### config.mk
export PLATFORM = asap7
export DESIGN_NAME = timer_multi
export DESIGN_NICKNAME = d
export VERILOG_FILES = /design/src/rtl/timer_multi.sv
export SDC_FILE = /design/constraint.sdc
export NUM_CORES = 1
export LEC_CHECK = 0
export BUFFER_PORTS_ARGS = -buffer_cell BUFx2_ASAP7_75t_R
export CORE_MARGIN = 1
export CORE_UTILIZATION = 61
export CORNER = BC
export CTS_CLUSTER_SIZE = 16
export DETAILED_ROUTE_END_ITERATION = 12
export PLACE_DENSITY = 0.82
export REMOVE_ABC_BUFFERS = 1
export SYNTH_ARGS = -nofsm -noshare
export SYNTH_HDL_FRONTEND = slang
export SYNTH_SLANG_ARGS = --single-unit
### constraint.sdc
# times in ps, capacitances in fF
create_clock -name clk -period 216 [get_ports clk]
set_clock_uncertainty 5 [all_clocks]
set_input_delay 32.4 -clock clk [delete_from_list [all_inputs] [get_ports clk]]
set_output_delay 32.4 -clock clk [all_outputs]
set_load 1 [all_outputs]
### src/rtl/timer_multi.sv
// Multi-channel interrupt timer: N_CH down-counters sharing one prescaler, each stopped,
// one-shot or periodic, raising a sticky irq per channel with overrun tracking.
module timer_multi #(
  parameter int N_CH  = 4,
  parameter int CHW   = 2,
  parameter int W     = 8,
  parameter int PRESC = 4
) (
  input  logic            clk,
  input  logic            reset,
  input  logic            cfg_we,
  input  logic [CHW-1:0]  cfg_ch,
  input  logic [1:0]      cfg_mode,
  input  logic [W-1:0]    cfg_data,
  input  logic [N_CH-1:0] int_ack,
  output logic [N_CH-1:0] irq,
  output logic            irq_any,
  output logic [N_CH-1:0] ovf,
  output logic [N_CH-1:0] busy
);

  localparam int PW = (PRESC > 1) ? $clog2(PRESC) : 1;

  typedef enum logic {IDLE, RUN} state_e;

  logic [PW-1:0]   presc_cnt_q, presc_cnt_d;
  logic            tick;
  state_e          state_q    [N_CH];
  state_e          state_d    [N_CH];
  logic [W-1:0]    count_q    [N_CH];
  logic [W-1:0]    count_d    [N_CH];
  logic [W-1:0]    reload_q   [N_CH];
  logic [W-1:0]    reload_d   [N_CH];
  logic [N_CH-1:0] periodic_q, periodic_d;
  logic [N_CH-1:0] irq_q, irq_d;
  logic [N_CH-1:0] ovf_q, ovf_d;
  logic [N_CH-1:0] expire;

  // With PRESC=1 the counter is stuck at 0, which equals PRESC-1, so tick is constant.
  always_comb begin
    tick        = (presc_cnt_q == PW'(PRESC - 1));
    presc_cnt_d = tick ? '0 : presc_cnt_q + 1'b1;
  end

  // Next-state logic. A write to the addressed channel takes priority over a tick.
  always_comb begin
    // NOTE: every output of a combinational block gets a default first so no path infers a latch.
    state_d    = state_q;
    count_d    = count_q;
    reload_d   = reload_q;
    periodic_d = periodic_q;
    expire     = '0;
    for (int i = 0; i < N_CH; i++) begin
      if (cfg_we && cfg_ch == CHW'(i)) begin
        if ((cfg_mode == 2'b01 || cfg_mode == 2'b10) && cfg_data != '0) begin
          state_d[i]    = RUN;
          count_d[i]    = cfg_data;
          reload_d[i]   = cfg_data;
          periodic_d[i] = cfg_mode[1];
        end else begin
          state_d[i] = IDLE;
          count_d[i] = '0;
        end
      end else if (state_q[i] == RUN && tick) begin
        if (count_q[i] == W'(1)) begin
          expire[i] = 1'b1;
          if (periodic_q[i]) begin
            count_d[i] = reload_q[i];
          end else begin
            state_d[i] = IDLE;
            count_d[i] = '0;
          end
        end else begin
          count_d[i] = count_q[i] - 1'b1;
        end
      end
    end
  end

  // Expiry beats acknowledge; an expiry onto an unacknowledged irq is an overrun.
  always_comb begin
    irq_d = irq_q;
    ovf_d = ovf_q;
    for (int i = 0; i < N_CH; i++) begin
      if (expire[i]) begin
        irq_d[i] = 1'b1;
        if (irq_q[i] && !int_ack[i]) ovf_d[i] = 1'b1;
      end else if (int_ack[i]) begin
        irq_d[i] = 1'b0;
        ovf_d[i] = 1'b0;
      end
    end
  end

  // NOTE: every storage element is reset here, so a reset mid-count leaves no stale count or reload.
  always_ff @(posedge clk or negedge reset) begin
    if (!reset) begin
      presc_cnt_q <= '0;
      periodic_q  <= '0;
      irq_q       <= '0;
      ovf_q       <= '0;
      for (int i = 0; i < N_CH; i++) begin
        state_q[i]  <= IDLE;
        count_q[i]  <= '0;
        reload_q[i] <= '0;
      end
    end else begin
      // NOTE: non-blocking assignments so every flop samples pre-edge values.
      presc_cnt_q <= presc_cnt_d;
      periodic_q  <= periodic_d;
      irq_q       <= irq_d;
      ovf_q       <= ovf_d;
      for (int i = 0; i < N_CH; i++) begin
        state_q[i]  <= state_d[i];
        count_q[i]  <= count_d[i];
        reload_q[i] <= reload_d[i];
      end
    end
  end

  always_comb begin
    busy = '0;
    for (int i = 0; i < N_CH; i++) begin
      busy[i] = (state_q[i] == RUN);
    end
  end

  assign irq     = irq_q;
  assign ovf     = ovf_q;
  assign irq_any = |irq_q;

endmodule

### asap7_excerpts/config.mk
# Some lines of asap7/config.mk
# A value set with ?= is a default, which the design's own settings replace.
export DONT_USE_CELLS          = *x1p*_ASAP7* *xp*_ASAP7*
export DONT_USE_CELLS          += SDF* ICG*
export IO_PLACER_H             ?= M4
export IO_PLACER_V             ?= M5
export MIN_ROUTING_LAYER       ?= M2
export MIN_CLK_ROUTING_LAYER   ?= M4
export MAX_ROUTING_LAYER       ?= M7
### asap7_excerpts/tech.lef
# Some lines of asap7/lef/asap7_tech_1x_201209.lef
LAYER M2
  TYPE ROUTING ;
  DIRECTION HORIZONTAL ;
  WIDTH 0.018 ;
  PITCH 0.045 0.036 ;
END M2
LAYER M3
  TYPE ROUTING ;
  DIRECTION VERTICAL ;
  PITCH 0.036 ;
  WIDTH 0.018 ;
END M3
LAYER M4
  TYPE ROUTING ;
  DIRECTION HORIZONTAL ;
  PITCH 0.048 ;
  WIDTH 0.024 ;
END M4
LAYER M5
  TYPE ROUTING ;
  DIRECTION VERTICAL ;
  PITCH 0.048 ;
  WIDTH 0.024 ;
END M5
LAYER M6
  TYPE ROUTING ;
  DIRECTION HORIZONTAL ;
  PITCH 0.064 ;
  WIDTH 0.032 ;
END M6
LAYER M7
  TYPE ROUTING ;
  DIRECTION VERTICAL ;
  PITCH 0.064 ;
  WIDTH 0.032 ;
  TYPE ROUTING ;
  DIRECTION VERTICAL ;
END M7
# Some lines of asap7/lef/asap7sc7p5t_28_R_1x_220121a.lef
SITE asap7sc7p5t
  CLASS CORE ;
  SIZE 0.054 BY 0.270 ;
END asap7sc7p5t
### asap7_excerpts/setRC.tcl
# Some lines of asap7/setRC.tcl
# Resistance in kohm and capacitance in fF, per um of wire. Final timing uses extracted values instead.
set_layer_rc -layer M2 -resistance 4.62311E-02 -capacitance 1.84542E-01
set_layer_rc -layer M3 -resistance 3.63251E-02 -capacitance 1.53955E-01
set_layer_rc -layer M4 -resistance 2.03083E-02 -capacitance 1.89434E-01
set_layer_rc -layer M5 -resistance 1.93005E-02 -capacitance 1.71593E-01
set_layer_rc -layer M6 -resistance 1.18619E-02 -capacitance 1.76146E-01
set_layer_rc -layer M7 -resistance 1.25311E-02 -capacitance 1.47030E-01
set_wire_rc -signal -resistance 3.23151E-02 -capacitance 1.73323E-01
set_wire_rc -clock -resistance 5.13971E-02 -capacitance 1.44549E-01
### asap7_excerpts/cells.lib
/* An excerpt, not the whole library; the values are those that the flow read. Cells: for some kinds
   of gate, the type with the most instances after synthesis (run 1). Some cells of the worst setup
   path after layout (run 1) are included. Some of that path's arcs have their delay table, in full.
   Of an arc's conditions, only those that set its delay on the path are kept. The other tables are
   samples, cut to their first index points. Units and nominal conditions, the same in each file,
   are given once. Everything else is left out. */
/* asap7/lib/NLDM/asap7sc7p5t_AO_RVT_FF_nldm_211120.lib.gz */
library (asap7sc7p5t_AO_RVT_FF_nldm_211120) {
  delay_model : table_lookup;
  capacitive_load_unit (1,ff);
  leakage_power_unit : "1pW";
  time_unit : "1ps";
  voltage_unit : "1V";
  input_threshold_pct_fall : 50;
  input_threshold_pct_rise : 50;
  nom_temperature : 0;
  nom_voltage : 0.77;
  output_threshold_pct_fall : 50;
  output_threshold_pct_rise : 50;
  slew_lower_threshold_pct_fall : 10;
  slew_lower_threshold_pct_rise : 10;
  slew_upper_threshold_pct_fall : 90;
  slew_upper_threshold_pct_rise : 90;
  operating_conditions (PVT_0P77V_0C) {
    process : 1;
    temperature : 0;
    voltage : 0.77;
  }
  lu_table_template (delay_template_7x7_x1) {
    variable_1 : input_net_transition;
    variable_2 : total_output_net_capacitance;
  }
  cell (AOI221x1_ASAP7_75t_R) {
    area : 0.20412;
    pin (Y) {
      direction : output;
      function : "(!A1 * !B1 * !C) + (!A1 * !B2 * !C) + (!A2 * !B1 * !C) + (!A2 * !B2 * !C)";
      timing () {
        related_pin : "C";
        timing_sense : negative_unate;
        timing_type : combinational;
        when : "(A1 * !A2 * B1 * !B2)";
        cell_rise (delay_template_7x7_x1) {
          index_1 ("5, 10, 20, 40, 80, 160, 320");
          index_2 ("0.72, 1.44, 2.88, 5.76, 11.52, 23.04, 46.08");
          values ( \
            "9.08972, 11.8567, 17.3633, 28.2706, 49.9858, 93.3786, 180.124", \
            "10.4051, 13.2235, 18.7567, 29.6248, 51.3288, 94.7157, 181.441", \
            "12.9565, 16.1391, 21.6599, 32.5438, 54.2809, 97.6553, 184.296", \
            "16.26, 20.4047, 27.2505, 38.5289, 60.321, 103.505, 190.081", \
            "20.5497, 25.7878, 34.6086, 49.2593, 72.6065, 115.832, 202.237", \
            "25.7076, 32.5381, 44.0489, 63.0084, 92.9748, 140.279, 226.558", \
            "32.2292, 41.0209, 55.8212, 80.582, 119.49, 180.337, 276.027" \
          );
        }
      }
    }
    pin (A1) {
      direction : input;
      capacitance : 0.975663;
      rise_capacitance : 0.958602;
      fall_capacitance : 0.975663;
    }
    pin (A2) {
      direction : input;
      capacitance : 0.929709;
      rise_capacitance : 0.919729;
      fall_capacitance : 0.929709;
    }
    pin (B1) {
      direction : input;
      capacitance : 0.978058;
      rise_capacitance : 0.962469;
      fall_capacitance : 0.978058;
    }
    pin (B2) {
      direction : input;
      capacitance : 0.937198;
      rise_capacitance : 0.927948;
      fall_capacitance : 0.937198;
    }
    pin (C) {
      direction : input;
      capacitance : 0.953341;
      rise_capacitance : 0.953341;
      fall_capacitance : 0.952166;
    }
  }
}
/* asap7/lib/NLDM/asap7sc7p5t_INVBUF_RVT_FF_nldm_220122.lib.gz */
library (asap7sc7p5t_INVBUF_RVT_FF_nldm_211120) {
  cell (INVx1_ASAP7_75t_R) {
    area : 0.04374;
    leakage_power () {
      value : 32.6162;
    }
    pin (Y) {
      direction : output;
      function : "!A";
    }
    pin (A) {
      direction : input;
      capacitance : 0.683716;
      rise_capacitance : 0.683678;
      fall_capacitance : 0.683716;
    }
  }
}
/* asap7/lib/NLDM/asap7sc7p5t_OA_RVT_FF_nldm_211120.lib.gz */
library (asap7sc7p5t_OA_RVT_FF_nldm_211120) {
  lu_table_template (delay_template_7x7_x1) {
    variable_1 : input_net_transition;
    variable_2 : total_output_net_capacitance;
  }
  cell (OA211x2_ASAP7_75t_R) {
    area : 0.11664;
    pin (Y) {
      direction : output;
      function : "(A1 * B * C) + (A2 * B * C)";
      timing () {
        related_pin : "A2";
        timing_sense : positive_unate;
        timing_type : combinational;
        cell_fall (delay_template_7x7_x1) {
          index_1 ("5, 10, 20, 40, 80, 160, 320");
          index_2 ("1.44, 2.88, 5.76, 11.52, 23.04, 46.08, 92.16");
          values ( \
            "22.2619, 25.0591, 29.6048, 37.3094, 51.3001, 78.3218, 131.979", \
            "23.5575, 26.3436, 30.8953, 38.6125, 52.609, 79.6357, 133.335", \
            "26.6167, 29.4031, 33.9049, 41.622, 55.6125, 82.6471, 136.315", \
            "32.2548, 35.0184, 39.5436, 47.3294, 61.2242, 88.2751, 141.917", \
            "40.6716, 43.6046, 48.3554, 56.2732, 70.4795, 97.5142, 151.143", \
            "52.8442, 56.0481, 61.1071, 69.2472, 83.2346, 110.642, 164.012", \
            "70.808, 74.3536, 79.8881, 88.4913, 102.952, 129.892, 183.625" \
          );
        }
      }
    }
    pin (A1) {
      direction : input;
      capacitance : 0.541166;
      rise_capacitance : 0.536639;
      fall_capacitance : 0.541166;
    }
    pin (A2) {
      direction : input;
      capacitance : 0.570419;
      rise_capacitance : 0.570067;
      fall_capacitance : 0.570419;
    }
    pin (B) {
      direction : input;
      capacitance : 0.437017;
      rise_capacitance : 0.437017;
      fall_capacitance : 0.430291;
    }
    pin (C) {
      direction : input;
      capacitance : 0.447261;
      rise_capacitance : 0.447261;
      fall_capacitance : 0.439142;
    }
  }
}
/* asap7/lib/NLDM/asap7sc7p5t_SIMPLE_RVT_FF_nldm_211120.lib.gz */
library (asap7sc7p5t_SIMPLE_RVT_FF_nldm_250407) {
  lu_table_template (delay_template_7x7) {
    variable_1 : input_net_transition;
    variable_2 : total_output_net_capacitance;
  }
  cell (AND3x1_ASAP7_75t_R) {
    area : 0.08748;
    cell_leakage_power : 64.4823;
    leakage_power () {
      value : 64.4823;
    }
    pin (Y) {
      direction : output;
      function : "(A * B * C)";
    }
    pin (A) {
      direction : input;
      capacitance : 0.653322;
      rise_capacitance : 0.652422;
      fall_capacitance : 0.653322;
    }
    pin (B) {
      direction : input;
      capacitance : 0.612447;
      rise_capacitance : 0.612447;
      fall_capacitance : 0.601276;
    }
    pin (C) {
      direction : input;
      capacitance : 0.645417;
      rise_capacitance : 0.645417;
      fall_capacitance : 0.633478;
    }
  }
  cell (AND5x2_ASAP7_75t_R) {
    area : 0.2916;
    pin (Y) {
      direction : output;
      function : "(A * B * C * D * E)";
      timing () {
        related_pin : "E";
        timing_sense : positive_unate;
        timing_type : combinational;
        cell_rise (delay_template_7x7) {
          index_1 ("5, 10, 20, 40, 80, 160, 320");
          index_2 ("5.76, 11.52, 23.04, 46.08, 92.16, 184.32, 368.64");
          values ( \
            "35.9003, 44.987, 61.1572, 91.8857, 152.695, 274.155, 516.956", \
            "36.7176, 45.8078, 61.9676, 92.703, 153.517, 274.996, 517.848", \
            "37.9501, 47.04, 63.2101, 93.9456, 154.758, 276.242, 519.095", \
            "39.7124, 48.8193, 65.0136, 95.7728, 156.586, 278.061, 520.869", \
            "41.7991, 51.0256, 67.3478, 98.1788, 159.009, 280.44, 523.337", \
            "43.8943, 53.3024, 69.7457, 100.691, 161.687, 283.104, 525.983", \
            "44.7968, 54.7121, 71.6465, 102.9, 163.937, 285.655, 528.368" \
          );
        }
      }
    }
    pin (A) {
      direction : input;
      capacitance : 1.08663;
      rise_capacitance : 1.08328;
      fall_capacitance : 1.08663;
    }
    pin (B) {
      direction : input;
      capacitance : 1.0386;
      rise_capacitance : 1.0386;
      fall_capacitance : 1.00759;
    }
    pin (C) {
      direction : input;
      capacitance : 1.07039;
      rise_capacitance : 1.07039;
      fall_capacitance : 1.03911;
    }
    pin (D) {
      direction : input;
      capacitance : 1.03709;
      rise_capacitance : 1.03709;
      fall_capacitance : 1.00225;
    }
    pin (E) {
      direction : input;
      capacitance : 1.02537;
      rise_capacitance : 1.02537;
      fall_capacitance : 0.990492;
    }
  }
}
/* asap7/lib/NLDM/asap7sc7p5t_SEQ_RVT_FF_nldm_220123.lib */
library (asap7sc7p5t_SEQ_RVT_FF_nldm_220123) {
  power_lut_template (passive_power_template_7x1) {
    variable_1 : input_transition_time;
  }
  cell (DFFASRHQNx1_ASAP7_75t_R) {
    area : 0.37908;
    leakage_power () {
      value : 190.671;
    }
    pin (QN) {
      direction : output;
      function : "IQN";
    }
    pin (CLK) {
      direction : input;
      capacitance : 0.503152;
      rise_capacitance : 0.503152;
      fall_capacitance : 0.502958;
      internal_power () {
        when : "(!D * !RESETN * !SETN * !QN)";
        rise_power (passive_power_template_7x1) {
          index_1 ("5, 10, 20");
          values ( \
            "0.3345, 0.32966, 0.324972" \
          );
        }
      }
    }
    pin (D) {
      direction : input;
      capacitance : 0.623429;
      rise_capacitance : 0.623429;
      fall_capacitance : 0.620511;
    }
    pin (RESETN) {
      direction : input;
      capacitance : 0.802909;
      rise_capacitance : 0.802909;
      fall_capacitance : 0.800303;
    }
    pin (SETN) {
      direction : input;
      capacitance : 1.16446;
      rise_capacitance : 1.16211;
      fall_capacitance : 1.16446;
    }
    ff (IQN,IQNN) {
      clear : "!SETN";
      clocked_on : "CLK";
      next_state : "!D";
      preset : "!RESETN";
    }
  }
}
Word level (Yosys, flattened, before mapping). Cells that the tools add are included.

Register bits after elaboration: 82. Input port bits: 19. Output and inout port bits: 13.

Multiplexer cells: 63. Equal/unequal tests: 18. Add/subtract/negate cells: 5. Reductions and logical operators: 45.

Operators with widths (count): $mux 8 (17); $mux 1 (45); $eq 8x1->1 const B (4); $sub 8x1->8 const B (4); $reduce_bool 2->1 (12); $ne 2x1->1 const B (8); $reduce_and 2->1 (8); $logic_and 1x1->1 (13); $reduce_and 3->1 (4); $eq 2x2->1 const B (4); $reduce_bool 8->1 (1); $eq 2x1->1 const B (2); $logic_not 1->1 (4); $reduce_or 4->1 (1); $add 2x1->2 const B (1); $logic_not 2->1 (1); $mux 2 (1); $logic_or 1x1->1 (1).

Depth between registers and ports, before layout. Gate-level depths: netlist (run 1).

Depth after elaboration: 6. Mapped depth: 8. Mapped depth without buffers: 5.

Worst setup path after synthesis (run 1). OpenSTA, ideal clock, no wires.

Path kind: register to register. Start point: register count_q[3] (netlist bit). End point: register count_q[3] (netlist bit). Path slack: 27.8 ps. Stages on the path, launching flop included: 6. Path buffers: 0. Arrival time: 168.6 ps. Library setup time: 14.7 ps. Cells stage by stage: DFFASRHQNx1 > AND4x2 > AND4x2 > AND3x4 > AO32x1 > AO21x2.

Cells in the longest elaborated chain, start to end: 4. Elaborated cells on any way between the ends: 5.

Ends and longest elaborated chain: start, declared (RTL line 30) `logic [W-1:0] count_q [N_CH];`; start signal, assigned by index (RTL line 115) `count_q[i] <= count_d[i];`; $sub 8x1->8 / $eq 8x1->1 (equally long branches) (RTL line 74, 65); $mux 8 (*) (RTL line 65) `if (count_q[i] == W'(1)) begin`; $mux 8 (*) (RTL line 64) `end else if (state_q[i] == RUN && tick) begin`; $mux 8 (*) (RTL line 54) `if (cfg_we && cfg_ch == CHW'(i)) begin`.

Every way passes the cells marked *; elsewhere a longest branch is shown, timed or not. The select of a mux whose other input is x is not followed. A chain may end at the register's enable or synchronous reset.

Final worst setup path (run 1).
Start point: register count_q[18] (netlist bit). End point: register count_q[23] (netlist bit).

The elaborated chain is that of the path after synthesis.

Cells and area after synthesis (run 1), for the excerpt's cell types.
Cells by type: DFFASRHQNx1 (count 82, area of all instances 31.085 um2); INVx1 (count 63, area of all instances 2.756 um2); AND3x1 (count 33, area of all instances 2.887 um2); OA211x2 (count 10, area of all instances 1.166 um2); AOI221x1 (count 4, area of all instances 0.816 um2); AND5x2 (count 3, area of all instances 0.875 um2); types not in the excerpt (40) (count 250, area of all instances 27.687 um2); all cells (count 445, area of all instances 67.272 um2).

Slew, load and delay along the final worst setup path (run 1). Loads are pin plus wire capacitance. Wire resistance can move a delay away from a plain table lookup.

Path kind: register to register. Clock arrival at the launching flip-flop: 48.3 ps.

Arc by arc: DFFASRHQNx1 (timing arc CLK->QN, edges rise->rise, wire delay to the input 0.0 ps, slew at the input 28.8 ps, fanout 4, load capacitance 4.03 fF, cell delay 56.0 ps); AND4x2 (timing arc A->Y, edges rise->rise, wire delay to the input 0.1 ps, slew at the input 35.0 ps, fanout 5, load capacitance 4.14 fF, cell delay 36.7 ps); AND5x2 (timing arc E->Y, edges rise->rise, wire delay to the input 0.6 ps, slew at the input 21.3 ps, fanout 5, load capacitance 4.87 fF, cell delay 36.4 ps); NAND2x1 (timing arc B->Y, edges rise->fall, wire delay to the input 0.4 ps, slew at the input 23.0 ps, fanout 3, load capacitance 2.64 fF, cell delay 13.6 ps); OA211x2 (timing arc A2->Y, edges fall->fall, wire delay to the input 0.2 ps, slew at the input 18.2 ps, fanout 1, load capacitance 1.15 fF, cell delay 25.5 ps); AOI221x1 (timing arc C->Y, edges fall->rise, wire delay to the input 0.1 ps, slew at the input 10.3 ps, fanout 1, load capacitance 1.42 fF, cell delay 13.2 ps).

Arrival time: 231.3 ps. Required time: 245.6 ps. Path slack: 14.3 ps.

==> results of run 1 <==
through the flow:
step / cells / utilization
floorplan: 505 / -
global placement: 630 / 0.7019
detailed placement: 630 / 0.7019
CTS: 658 / 0.7276
global route: 658 / 0.7276
finish: 658 / 0.7276
cell usage in the layout, fill, tap and decap left out, types with 2 or more instances in the layout:
cell type    netlist  layout
XOR2x2             3       3
AND5x1             2       2
OR3x1             14      14
DFFASRHQNx1       82      82
OA31x2             2       2
OAI21x1            4       4
AND4x1             5       5
NOR2x1            10      10
AND3x1            33      33
AO221x1           12      12
NOR2x2             2       2
BUFx3              8      15
INVx1             63      63
BUFx2              8      52
BUFx8              0       2
NAND3x1            2       2
AND5x2             3       3
NAND2x1           31      31
BUFx12             0       3
AO21x2             3       3
AND2x2            19      19
AO32x1            30      30
AOI21x1            5       5
AND3x2             2       2
XNOR2x2           14      14
OR4x1              2       2
OAI22x1            2       2
BUFx6f             4       3
TIEHIx1            1      82
NOR3x2             3       3
AOI221x1           4       4
AO21x1            31      31
AND4x2             4       4
OA21x2            12      12
AOI211x1           3       3
OA211x2           10      10
worst paths after layout:
| kind | startpoint | end | slack, ps | depth (start not counted) |
|---|---|---|---|---|
| max | count_q[18]$_DFFE_PN0P_ | count_q[23]$_DFFE_PN0P_ | 14 | 5 |
| max in group asynchronous | reset | count_q[26]$_DFFE_PN0P_ | 139 | 3 |
| min reg2reg | reload_q[16]$_DFFE_PN0P_ | reload_q[16]$_DFFE_PN0P_ | 34 | 1 |
| max reg2reg | count_q[18]$_DFFE_PN0P_ | count_q[23]$_DFFE_PN0P_ | 14 | 5 |
| min in group clk | int_ack[3] | ovf[3]$_DFFE_PN0P_ | 3 | 4 |
| min | reset | count_q[5]$_DFFE_PN0P_ | 0.07 | 2 |
registers in the layout, summed over array words and instances, names as in the netlist:
signal and count:
count_q 32, reload_q 32, busy 4, irq 4, ovf 4, periodic_q 4
presc_cnt_q 2
layout make-up:
type,count,area [µm²],share of cell area
tie cells,82,3.587,0.04610
well taps,76,2.216,0.02849
flip-flops and latches,82,31.08,0.3996
repair buffers,61,4.884,0.06278
clock buffers,14,1.706,0.02193
clock inverters,2,0.1604,0.002061
multi-input cells,277,31.35,0.4029
inverters,64,2.814,0.03617
cell families after synthesis:
group	after synthesis	synth area share
simple gates	138	0.2109
other cells	1	0.0006502
buf+inv	85	0.07130
compound gates	120	0.2094
flops	82	0.4621
xor+xnor	19	0.04573
worst register-to-register path: stages, from the launching register on:
cell	delay (ps)
DFFASRHQNx1	56
AND4x2	37
AND5x2	37
NAND2x1	14
OA211x2	26
AOI221x1	13
per-layer routing:
metal  GRT usage  share of wire  wire length, µm  vias up
M7             0              0                0        -
M6             0              0                0        0
M5       0.02003          0.014               19        0
M4       0.02932           0.14              194       22
M3        0.2343           0.52              725      408
M2        0.2785           0.33              458     2695
M1             -              -                -     1755
power groups by stage:
stage	logic (mW)	clock network [mW]	registers (mW)
2_1_floorplan	0.537	0	0.836
3_3_place_gp	0.633	0	0.845
3_5_place_dp	0.642	0	0.848
4_1_cts	0.650	0.397	0.833
5_1_grt	0.683	0.415	0.845
6_report	0.655	0.398	0.834
timing repair:
item                                   4_1_cts  5_1_grt
hold buffers                                12        0
endpoints found under the hold margin       42        0
resized for setup                            0        0
==> reports/qor.csv, run 1 <==
metric,value,unit
status,"finished, final reports clean",
setup_slack,14.29,ps
synthTopCellsByArea,"DFFASRHQNx1, AO32x1, AND3x1",
port_buffers,31,
setup_tns,0,ps
start_util,0.6291,
ant_nets,0,
die_w,12.50,µm
slew_headroom,0.6957,
place_area,75.06,µm²
drtIter0Drc,185,
ys_top_cells_by_count,"DFFASRHQNx1, INVx1, AND3x1, AO21x1, NAND2x1",
synth_seq_area_share,0.4621,
vias,4880,
syn_area_per_cell,0.1512,µm²
cts_inserted_buffers,9,
grt_usage,0.1147,
fp-row-count,38,
power_density,24260,mW/mm²
seqPwrFrac,0.442,
area_delta_synth_final,15.65,%
gp_congestion,0.5688,
drive_gt1_frac,0.2766,
hpwl,997.5,µm
required,246,ps
stdcell_area,77.80,µm²
grt_pass1_wl,2.242,mm
switching_share,0.3419,
syn_inst,445,
whs,0.06768,ps
core,106.9,µm²
synthArstFlopShare,1.000,
synth_flop_cell,DFFASRHQNx1,
dr.pass1.iters,4,
grt-ovfl-total,0,
io_pins,32,
critPathBufInv,0,
clk_pin_slew,30,ps
viasPerCell,7.416,
avgRoutedWirePerCell,2.123,µm
clock.fmax,4957,MHz
fillers,524,
die_h,12.50,µm
critPathArrivalTime,231,ps
synth_area,67.27,µm²
clock_sinks,82,
vdd_ir_drop_max,10440,µV
switchingPower,0.6453,mW
p_int,1.242,mW
synth-seq-cells,82,
cp_slowest_stage_delay,56,ps
dieArea,156.3,µm²
leakagePower,36.45,nW
cts_max_path_buffers,2,
crit_type,flip-flop to flip-flop,
grt_max_degree,39,
cts_tree,built,
critPathMaxFanout,5,
power,1.887,mW
synth.most_common_cell,DFFASRHQNx1,
cts_setup_buffers,0,
synth_warnings,1,
yosysTopAreaCellShare,0.4621,
critPathCaptureType,flip-flop,
grt_pass1_vias,4488,
cts_root_buf,BUFx2,
fin_crit,201.7,ps
p_comb_frac,0.347,
cp_top_family,simple AND/OR/NAND/NOR gates,
nets,596,
cp-start-kind,flip-flop,
slew_viol_final,0,
yosys.area.top_type,DFFASRHQNx1,
worstPathCellList,"AND4x2, AND5x2, NAND2x1, OA211x2, AOI221x1",
drv_cap,0,
power_frac_clock,0.211,
totalWireLength,1.397,mm
htree_levels,3,
hp-class,input port to asynchronous set/reset pin,
setup_violations,0,
ys_types,46,
n_antenna_cell,0,
drcViolationCount,0,
final-hold-violation-count,0,
clock_latency,49,ps
rsz0062_at_grt,false,
cpMaxStageDelayCell,DFFASRHQNx1,
worst_pin_slew,97.37,ps
post-place-ws,20.92,ps
period_share,0.9339,
Power figures use the tool's default switching activity.
==> run 2: changes to the inputs <==
==> config.mk (replaced) <==
export PLATFORM = asap7
export DESIGN_NAME = timer_multi
export DESIGN_NICKNAME = d
export VERILOG_FILES = /design/src/rtl/timer_multi.sv
export SDC_FILE = /design/constraint.sdc
export NUM_CORES = 1
export LEC_CHECK = 0
export CORE_MARGIN = 1
export CORE_UTILIZATION = 63
export CORNER = BC
export CTS_CLUSTER_SIZE = 16
export DETAILED_ROUTE_END_ITERATION = 12
export DONT_BUFFER_PORTS = 1
export PLACE_DENSITY = 0.81
export REMOVE_ABC_BUFFERS = 1
export SYNTH_ARGS = -nofsm -noshare
export SYNTH_HDL_FRONTEND = slang
export SYNTH_SLANG_ARGS = --single-unit
==> reports/qor.csv, run 2 (synthesized netlist as in run 1, its figures left out) <==
metric,value,unit
start_util,0.6563,
slew_viol_final,0,
cts_setup_buffers,0,
rrSetupSlack,18,ps
io_pins,32,
period_share,0.9183,
status,"finished, final reports clean",
rsz0062_at_grt,false,
setup_tns,0,ps
critPathArrivalTime,229,ps
clock_latency,50,ps
cp-start-kind,flip-flop,
vias,4971,
required,247,ps
power_density,23900,mW/mm²
ant_nets,0,
vdd_ir_drop_max,8750,µV
drtIter0Drc,139,
crit_type,flip-flop to flip-flop,
critPathMaxFanout,5,
fin_crit,198.4,ps
clock.fmax,5042,MHz
clk_pin_slew,29,ps
area_delta_synth_final,14.35,%
cts_tree,built,
gp_congestion,0.5511,
avgRoutedWirePerCell,2.232,µm
htree_levels,3,
reg2reg_to,count_q[21]$_DFFE_PN0P_,
die_h,12.33,µm
viasPerCell,7.636,
drive_gt1_frac,0.2704,
clock_sinks,82,
grt_pass1_vias,4319,
critPathCaptureType,flip-flop,
largestRegisters,"count_q (32), reload_q (32)",
die_w,12.33,µm
grtUsagem3,0.2349,
postCtsHoldBufs,36,
cts_max_path_buffers,2,
busiest_layer,M2,
layout_common_cells,"DFFASRHQNx1, TIEHIx1, INVx1",
leakagePower,35.55,nW
drcViolationCount,0,
worstPathCellList,"AND4x2, AND5x2, AND3x1, AND2x2, OR3x2",
fillers,476,
grt-ovfl-total,0,
cpMaxStageDelayCell,DFFASRHQNx1,
fp-row-count,37,
whs,1.195,ps
multi_input_area,31.35,µm²
power,1.838,mW
cts_root_buf,BUFx2,
nets,591,
port_buffers,0,
regToRegStartpoint,count_q[18]$_DFFE_PN0P_,
drv_cap,0,
final-hold-violation-count,0,
totalWireLength,1.453,mm
grt_usage,0.1163,
cts_inserted_buffers,9,
hpwl,949.6,µm
setup_violations,0,
slew_headroom,0.5822,
hp-class,input port to asynchronous set/reset pin,
r2r_cells,5,
cp_slowest_stage_delay,56,ps
dieArea,152.1,µm²
gr-usage-m2,0.2788,
n_antenna_cell,0,
core,102.5,µm²
grt_pass1_wl,2.215,mm
use_m4,0.02936,
seq_area,31.08,µm²
grt_max_degree,80,
dr.pass1.iters,4,
worst_pin_slew,133.7,ps
## run 2: cell count changes in the layout (fill, tap and decap cells not counted), sizes merged
cell / change
INV: +1
BUF: -6
## run 2: power by group
| part | switching [mW] | internal [mW] | leakage [nW] |
|---|---|---|---|
| Clock | 0.204 | 0.143 | 1.15 |
| Combinational | 0.299 | 0.355 | 25.1 |
| Sequential | 0.146 | 0.690 | 9.26 |
| Total | 0.649 | 1.19 | 35.5 |
## run 2: final cells by class
class | instances | area share
multi-input cells | 277 | 0.4075
flip-flops and latches | 82 | 0.4041
repair buffers | 56 | 0.05686
tie cells | 82 | 0.04663
inverters | 64 | 0.03658
well taps | 74 | 0.02805
clock buffers | 13 | 0.01706
clock inverters | 3 | 0.003222
## run 2: critical path, delay by kind of cell, from the launching register on
kind / cells / cell delay, ps
flip-flops: 1 / 56
AND/OR/NAND/NOR: 5 / 124
## run 2: metal layers
layer / share of wire / vias to the layer above / wire length [µm]
M2: 0.31 / 2702 / 451
M1: - / 1744 / -
M5: 0.017 / 0 / 24
M6: 0 / 0 / 0
M7: 0 / - / 0
M4: 0.17 / 23 / 253
M3: 0.50 / 502 / 723
## run 2: how the worst max path moves through the flow
stage / slack [ps] / start / endpoint / cells past startpoint
after global placement: 27 / count_q[18]$_DFFE_PN0P_ / count_q[21]$_DFFE_PN0P_ / 5
after floorplan: 14 / presc_cnt_q[0]$_DFF_PN0_ / count_q[4]$_DFFE_PN0P_ / 5
after global routing: 13 / count_q[18]$_DFFE_PN0P_ / count_q[21]$_DFFE_PN0P_ / 5
after detailed placement: 23 / count_q[18]$_DFFE_PN0P_ / count_q[21]$_DFFE_PN0P_ / 5
final: 18 / count_q[18]$_DFFE_PN0P_ / count_q[21]$_DFFE_PN0P_ / 5
after CTS: 18 / count_q[18]$_DFFE_PN0P_ / count_q[21]$_DFFE_PN0P_ / 5
## run 2: per-stage QoR
stage | std cells | instance area, µm² | utilization | worst slack, ps
finish | 651 | 76.92 | 0.7505 | 17.65
global route | 651 | 76.92 | 0.7505 | 13.26
CTS | 640 | 76.12 | 0.7427 | 18.14
detailed placement | 588 | 71.84 | 0.7009 | 23.14
global placement | 588 | 71.84 | 0.7009 | 27.38
floorplan | 505 | 68.83 | - | 13.84
==> run 3: changes to the inputs <==
--- a/config.mk
+++ b/config.mk
@@ -6,13 +6,15 @@
 export NUM_CORES = 1
 export LEC_CHECK = 0
 export CORE_MARGIN = 1
-export CORE_UTILIZATION = 63
+export CORE_UTILIZATION = 55
 export CORNER = BC
 export CTS_CLUSTER_SIZE = 16
 export DETAILED_ROUTE_END_ITERATION = 12
 export DONT_BUFFER_PORTS = 1
-export PLACE_DENSITY = 0.81
+export MAX_ROUTING_LAYER = M5
+export PLACE_DENSITY = 0.73
 export REMOVE_ABC_BUFFERS = 1
+export SLEW_MARGIN = 20
 export SYNTH_ARGS = -nofsm -noshare
 export SYNTH_HDL_FRONTEND = slang
 export SYNTH_SLANG_ARGS = --single-unit
==> reports/qor.csv, run 3 (synthesized netlist as in run 1, its figures left out) <==
metric,value,unit
largestRegisters,"count_q (32), reload_q (32)",
final_cells,644,
avgRoutedWirePerCell,2.241,µm
setup_tns,0,ps
seq_area,31.08,µm²
n_antenna_cell,0,
hpwl,941.6,µm
cp-start-kind,flip-flop,
cts_tree,built,
multi_input_area,31.35,µm²
start_util,0.5654,
post-place-ws,23.29,ps
grt-ovfl-total,0,
die_w,13.06,µm
cts_inserted_buffers,9,
slew_headroom,0.6186,
setup_violations,0,
slew_viol_final,0,
drv_cap,0,
area_delta_synth_final,14.02,%
status,"finished, final reports clean",
fin_crit,196.8,ps
fillers,586,
htree_levels,3,
fp-row-count,40,
layout_common_cells,"DFFASRHQNx1, TIEHIx1, INVx1",
hp-class,input port to flip-flop,
critPathArrivalTime,227,ps
drtIter0Drc,225,
final-hold-violation-count,0,
critPathMaxFanout,5,
viasPerCell,7.576,
io_pins,32,
numPlacedInstances,594,
ant_nets,0,
port_buffers,0,
clock_latency,49,ps
clock.fmax,5082,MHz
period_share,0.9111,
crit_type,flip-flop to flip-flop,
worst_pin_slew,122.0,ps
dieArea,170.5,µm²
vdd_ir_drop_max,11920,µV
grt_pass1_wl,2.247,mm
cts_root_buf,BUFx4,
drive_gt1_frac,0.2535,
rsz0062_at_grt,false,
grt_pass1_vias,4315,
cts_setup_buffers,0,
critPathCaptureType,flip-flop,
power_density,24950,mW/mm²
drcViolationCount,0,
totalWireLength,1.443,mm
clk_pin_slew,18,ps
required,246,ps
grt_usage,0.1397,
die_h,13.06,µm
cts_max_path_buffers,2,
core,119.0,µm²
nets,578,
grt_max_degree,83,
clock_sinks,82,
dr.pass1.iters,4,
setup_slack,19.21,ps
gp_congestion,0.5591,
leakagePower,35.51,nW
vias,4879,
run 3: worst paths after layout:
| check | slack (ps) | cells past startpoint | startpoint | to |
|---|---|---|---|---|
| min in group asynchronous | 8 | 3 | reset | count_q[14]$_DFFE_PN0P_ |
| max in group asynchronous | 158 | 3 | reset | count_q[20]$_DFFE_PN0P_ |
| worst max-delay path | 19 | 4 | count_q[12]$_DFFE_PN0P_ | count_q[10]$_DFFE_PN0P_ |
| worst min register to register | 36 | 1 | reload_q[16]$_DFFE_PN0P_ | reload_q[16]$_DFFE_PN0P_ |
| worst min-delay path | 3 | 2 | cfg_we | count_q[0]$_DFFE_PN0P_ |
| worst max register to register | 19 | 4 | count_q[12]$_DFFE_PN0P_ | count_q[10]$_DFFE_PN0P_ |
run 3: routing by layer:
layer  GRT usage  wire (µm)  part of all wire
M2        0.2500        490              0.34
M5       0.03418         43             0.030
M7             -          0                 0
M4       0.02833        183              0.13
M6             -          0                 0
M3        0.2140        726              0.50
run 3: final cells by class:
type	instances	share of cell area
Tie cell	82	0.04676
Tap cell	80	0.03041
Timing Repair Buffer	43	0.04543
Sequential cell	82	0.4052
Clock buffer	16	0.02680
Multi-Input combinational cell	277	0.4087
Inverter	64	0.03669
run 3: per-stage QoR:
stage | hold WS, ps | instance area, µm² | util | power (mW)
after floorplan | 10.50 | 68.83 | - | 1.373
after global placement | 18.40 | 72.07 | 0.6058 | 1.442
after detailed placement | 18.35 | 72.07 | 0.6058 | 1.452
after CTS | 0.6991 | 76.56 | 0.6435 | 1.908
after global routing | 0.5883 | 76.71 | 0.6447 | 1.967
final | 2.638 | 76.71 | 0.6447 | 1.914
run 3: what timing repair did:
item,CTS,global route
endpoints found under the hold margin,146,4
hold buffers,32,2
setup endpoints to repair,0,0
run 3: critical path, stage by stage, from the launching register on:
cell and delay [ps]:
DFFASRHQNx1 53, AND4x1 34, AND5x2 36, AND3x1 31
AO221x1 25
run 3: report_power, final:
group,internal (mW),switching [mW],total (mW)
sequential,0.692,0.141,0.833
clock,0.235,0.192,0.428
combinational,0.354,0.299,0.653
total,1.28,0.633,1.91
